==> src/rtl/reg_file_bank.sv <==
// rtl/reg_file_bank.sv - parametrised register file with byte-enabled write and bulk-clear sweep
//
// Two combinational read ports, one synchronous byte-enabled write port,
// optional hardwired-zero entry 0, and a clear engine that zeroes one entry
// per cycle while Busy is high (writes are refused for the whole sweep).
//
// Optional feature: define REGFILE_BYPASS_EN for same-cycle write-to-read
// forwarding on both read ports.
//
// Ports:
//   clk       clock, all state updates on rising edge
//   rst_n     asynchronous active-low reset
//   A1, A2    read addresses            RD1, RD2  combinational read data
//   A3        write address             WD        write data
//   WBE       write byte enables        We        write request
//   Wr_rdy    write accepted iff We && Wr_rdy (high only when idle)
//   Clr       bulk-clear request        Busy      clear sweep in progress

module reg_file_bank #(
    parameter int DATA_W   = 32,
    parameter int ADDR_W   = 5,
    parameter int ZERO_REG = 1
) (
    input  logic                clk,
    input  logic                rst_n,
    input  logic [ADDR_W-1:0]   A1,
    input  logic [ADDR_W-1:0]   A2,
    output logic [DATA_W-1:0]   RD1,
    output logic [DATA_W-1:0]   RD2,
    input  logic [ADDR_W-1:0]   A3,
    input  logic [DATA_W-1:0]   WD,
    input  logic [DATA_W/8-1:0] WBE,
    input  logic                We,
    output logic                Wr_rdy,
    input  logic                Clr,
    output logic                Busy
);

    localparam int DEPTH = 1 << ADDR_W;
    localparam int NB    = DATA_W / 8;

    typedef enum logic {
        S_IDLE  = 1'b0,
        S_CLEAR = 1'b1
    } state_t;

    state_t              r_state;
    logic [ADDR_W-1:0]   r_cnt;
    logic                r_busy;
    logic                r_wr_rdy;
    logic [DATA_W-1:0]   r_mem [DEPTH];

    logic                w_wr_en;
    logic                w_wr_zero_hit;
    logic [DATA_W-1:0]   w_rd1;
    logic [DATA_W-1:0]   w_rd2;

    // Writes aimed at the hardwired-zero entry are silently dropped.
    assign w_wr_zero_hit = (ZERO_REG != 0) && (A3 == '0);
    assign w_wr_en       = We && r_wr_rdy && !w_wr_zero_hit;

    // Busy and Wr_rdy are kept as registered copies of the state so the
    // outputs come straight from flops.
    always_ff @(posedge clk or negedge rst_n) begin
        if (!rst_n) begin
            r_state  <= S_IDLE;
            r_cnt    <= '0;
            r_busy   <= 1'b0;
            r_wr_rdy <= 1'b1;
            for (int i = 0; i < DEPTH; i++) begin
                r_mem[i] <= '0;
            end
        end else begin
            case (r_state)
                S_IDLE: begin
                    // A write and a clear request on the same edge both take
                    // effect; the sweep will zero the written entry later.
                    if (w_wr_en) begin
                        for (int b = 0; b < NB; b++) begin
                            if (WBE[b]) begin
                                r_mem[A3][8*b +: 8] <= WD[8*b +: 8];
                            end
                        end
                    end
                    if (Clr) begin
                        r_state  <= S_CLEAR;
                        r_cnt    <= '0;
                        r_busy   <= 1'b1;
                        r_wr_rdy <= 1'b0;
                    end
                end
                S_CLEAR: begin
                    r_mem[r_cnt] <= '0;
                    // Counter wraps naturally back to 0 on the last entry.
                    r_cnt        <= r_cnt + 1'b1;
                    if (r_cnt == ADDR_W'(DEPTH - 1)) begin
                        r_state  <= S_IDLE;
                        r_busy   <= 1'b0;
                        r_wr_rdy <= 1'b1;
                    end
                end
                default: begin
                    r_state  <= S_IDLE;
                    r_busy   <= 1'b0;
                    r_wr_rdy <= 1'b1;
                end
            endcase
        end
    end

    always_comb begin
        w_rd1 = r_mem[A1];
`ifdef REGFILE_BYPASS_EN
        if (We && r_wr_rdy && (A1 == A3)) begin
            for (int b = 0; b < NB; b++) begin
                if (WBE[b]) begin
                    w_rd1[8*b +: 8] = WD[8*b +: 8];
                end
            end
        end
`endif
        // Zero override last, so forwarding can never leak into entry 0.
        if ((ZERO_REG != 0) && (A1 == '0)) begin
            w_rd1 = '0;
        end
    end

    always_comb begin
        w_rd2 = r_mem[A2];
`ifdef REGFILE_BYPASS_EN
        if (We && r_wr_rdy && (A2 == A3)) begin
            for (int b = 0; b < NB; b++) begin
                if (WBE[b]) begin
                    w_rd2[8*b +: 8] = WD[8*b +: 8];
                end
            end
        end
`endif
        if ((ZERO_REG != 0) && (A2 == '0)) begin
            w_rd2 = '0;
        end
    end

    assign RD1    = w_rd1;
    assign RD2    = w_rd2;
    assign Busy   = r_busy;
    assign Wr_rdy = r_wr_rdy;

endmodule
==> config.mk <==
export PLATFORM = asap7
export DESIGN_NAME = reg_file_bank
export DESIGN_NICKNAME = d
export VERILOG_FILES = /design/src/rtl/reg_file_bank.sv
export SDC_FILE = /design/constraint.sdc
export NUM_CORES = 2
export LEC_CHECK = 0
export BUFFER_PORTS_ARGS = -buffer_cell BUFx2_ASAP7_75t_R
export CAP_MARGIN = 20
export CORE_UTILIZATION = 40
export CORNER = WC
export CTS_CLUSTER_SIZE = 8
export DETAILED_ROUTE_END_ITERATION = 8
export PLACE_DENSITY = 0.56
export REMOVE_ABC_BUFFERS = 1
export SYNTH_ARGS = -nofsm -noshare
export SYNTH_HDL_FRONTEND = slang
export SYNTH_SLANG_ARGS = --single-unit
==> constraint.sdc <==
# times in ps, capacitances in fF
create_clock -name clk -period 1785 [get_ports clk]
set_input_delay 357 -clock clk [delete_from_list [all_inputs] [get_ports clk]]
set_output_delay 357 -clock clk [all_outputs]
set_load 1 [all_outputs]
==> metrics.md <==
| Metric | Value |
|---|---|
| LEAKAGE | 10500 nW |
| RSZ-0062 raised after global routing | no |
| Via count | 77.9k |
| Antenna Nets Post-Route | 0 |
| Worst Setup SP | A2[1] |
| Clk pwr share | 0.400 |
| CP endpoint kind | output pin |
| Maximum number of pins on one net before global-route repair | 90 |
| Reg2Reg Launch Point | r_state$_DFF_PN0_ |
| Sw Share | 0.322 |
| Rows | 181 |
| I/O Buffers | 120 |
| HPWL Detailed | 22200 um |
| Final GP Congestion | 0.618 |
| Fill cells | 11.6k |
| Synth cell types | 39 |
| P_sw | 743 uW |
| Simple-gate portion of the synthesized area | 0.150 |
| Setup TNS | 0 ps |
| Initial core utilization | 0.401 |
| H-tree depth | 4 |
| Main combinational cell family by area after synthesis | compound AO/OA/AOI/OAI gates |
| First-pass DRT Iterations | 5 |
| Worst R2R End | r_mem[1015]$_DFFE_PN0P_ |
| Clock tree buffer depth | 3 |
| Seq/Total Area, Yosys | 0.408 |
| Clock sink count | 1032 |
| Async SR Flop Fraction | 1.00 |
| Status | completed |
| Final net count | 7404 |
| Hold slack | 83.5 ps |
| Internal power | 1.55 mW |
| WP data arrival | 1109 ps |
| Area growth syn-to-layout | 9.41% |
| Post-cts sizing count | 0 |
| Number of synthesized register bits | 1032 |
| Vias in the first global route | 62.7k |
| Yosys warns | 1 |
| Slew Viols, Final | 0 |
| Area fraction in compound gates after synthesis | 0.355 |
| Max Cap Viol | 0 |
| Core region area | 2390 um^2 |
| Aggregate global routing overflow | 0 |
| Layout cell share with drive strength beyond 1 | 0.242 |
| Clock latency on the worst-skew pair | 154 ps |
| # DRC | 0 |
| Critical setup path kind | in2out |
| CTS tree | done |
| Worst clock skew | 15.1 ps |
| Slew headroom | 0.0243 |
| Root buffer cell | BUFx16f |
| Flop pwr share | 0.325 |
| Hold depth | 1 |
| Placed cells | 7653 |
| Die Area | 2600 um^2 |
| Drt wl/cell | 4.43 um |
| CP Max Fanout | 72 |
| Startpoint Class | primary input |
| Gate Count Post-Synth | 6612 |
| Max Fclk | 0.682 GHz |
| DR vias/cell | 9.96 |
| Crit path time final | 1466 ps |
| Num CTS Buffers | 146 |
| Die Span X | 51.0 um |
| Tightest Pin Transition | 312 ps |
| Pwr per Cell Area | 2200 nW/um^2 |
| Crit path capture | RD2[13] |
| Detailed-route wire length | 34600 um |
| GRT Overall Usage | 0.154 |
| Synthesized area | 959 um^2 |
| Worst r2r path cells | 6 |
| Die height | 51.0 um |
| Setup repair bufs after CTS | 0 |
| Worst VDD drop | 1290 uV |
| I/O pin count | 121 |
| WP data required | 1428 ps |
| Diode count | 0 |
| Final setup viols | 0 |
| Period utilization | 0.821 |
| Synth Area per Inst | 0.145 um^2 |
| Xor/xnor share of the synthesized area | 0.000335 |
| CTS Hold Buffers Added | 0 |
| Non-Filler Instances | 7815 |
| Gate power share | 0.275 |
| Worst Hold Class | reg2reg |
| First-pass GRT wire length | 46800 um |
| 1st-iter DRT viols | 2487 |
| Adder-Cell Fraction of Synth Area | 0 |
| Top FF cell, synth | DFFASRHQNx1 |
| Final Hold Fails | 0 |
| FF-to-FF setup slack | 983 ps |
| Clock slew at reported path FFs | 15 ps |
## Yosys cell counts (all sizes together) (37+ instances only)
| master | n | area [um^2] |
|---|---|---|
| AND2 | 363 | 32.9 |
| OR3 | 118 | 10.3 |
| AO21 | 679 | 59.4 |
| DFFASRHQN | 1032 | 391 |
| AOI22 | 41 | 5.98 |
| OR4 | 47 | 4.80 |
| INV | 506 | 22.2 |
| AO221 | 68 | 9.91 |
| NAND2 | 724 | 64.7 |
| AO22 | 44 | 5.77 |
| OAI21 | 37 | 4.32 |
| AND3 | 64 | 5.60 |
| OAI22 | 993 | 145 |
| NOR2 | 214 | 21.8 |
| OA211 | 635 | 74.1 |
| OA21 | 198 | 20.2 |
| BUF | 710 | 61.0 |
## logic make-up after synthesis
logic type      after synthesis
simple gates               1567
xor+xnor                      2
compound gates             2794
other cells                   1
flops                      1032
buf+inv                    1216
## worst min-delay path by stage
stage / startpoint / end / slack, ps
CTS: r_mem[831]$_DFFE_PN0P_ / r_mem[831]$_DFFE_PN0P_ / 84
global placement: r_mem[959]$_DFFE_PN0P_ / r_mem[959]$_DFFE_PN0P_ / 83
global route: r_mem[871]$_DFFE_PN0P_ / r_mem[871]$_DFFE_PN0P_ / 86
detailed placement: r_mem[639]$_DFFE_PN0P_ / r_mem[639]$_DFFE_PN0P_ / 83
finish: r_mem[244]$_DFFE_PN0P_ / r_mem[244]$_DFFE_PN0P_ / 84
floorplan: r_mem[639]$_DFFE_PN0P_ / r_mem[639]$_DFFE_PN0P_ / 80
## per-layer routing
metal  routed length, um  share of wire  track usage
M7                     3       0.000087            0
M6                     7        0.00020            0
M5                  1220          0.035       0.0367
M4                  5390           0.16       0.0659
M3                 16200           0.47        0.299
M2                 11700           0.34        0.356
## layout by cell type, fill, tap and decap left out, types with 68 or more instances in the layout
cell type	instances
OR3x1	117
INVx1	496
AO21x1	679
AO221x1	68
NOR2x1	162
OA21x2	198
OA211x2	635
OAI22x1	993
BUFx2	158
DFFASRHQNx1	1032
NAND2x1	700
BUFx24	150
TIEHIx1	1032
AND2x2	344
## per-stage QoR
stage                     worst slack [ps]  power (mW)   util  cell area, um^2
after floorplan                      -39.2        1.23      -              943
after global placement                 356        1.37  0.410              980
after detailed placement               352        1.37  0.410              980
after CTS                              351        2.29  0.439             1050
after global routing                   324        2.36  0.439             1050
final                                  319        2.31  0.439             1050
## layout make-up
cell class,count,area [um^2],area share
Clock buffer,151,65.9,0.0628
Tap cell,453,13.2,0.0126
Multi-Input combinational cell,4363,484,0.462
Sequential cell,1032,391,0.373
Clock inverter,10,2.86,0.00272
Timing Repair Buffer,268,23.9,0.0228
Tie cell,1032,45.1,0.0430
Inverter,506,22.4,0.0214
## flip-flops by register name, summed over array words and instances, names as in the netlist
| register | flops |
|---|---|
| r_cnt | 5 |
| Busy | 1 |
| Wr_rdy | 1 |
| r_mem | 1024 |
| r_state | 1 |
## power groups by stage
stage / logic (mW) / clock network (mW) / registers, mW
after detailed placement: 0.620 / 0 / 0.754
after CTS: 0.622 / 0.924 / 0.747
final: 0.634 / 0.922 / 0.750
after floorplan: 0.490 / 0 / 0.739
after global placement: 0.616 / 0 / 0.752
after global routing: 0.654 / 0.949 / 0.758
## worst max-delay path, cell delays in order
cell and delay, ps:
BUFx8 35, INVx4 77, BUFx5 113, BUFx2 127, OA211x2 103, OR3x1 46
AND3x1 29, OR3x1 50, OA21x2 35, BUFx2 33
(Power assumes the default switching activity.)
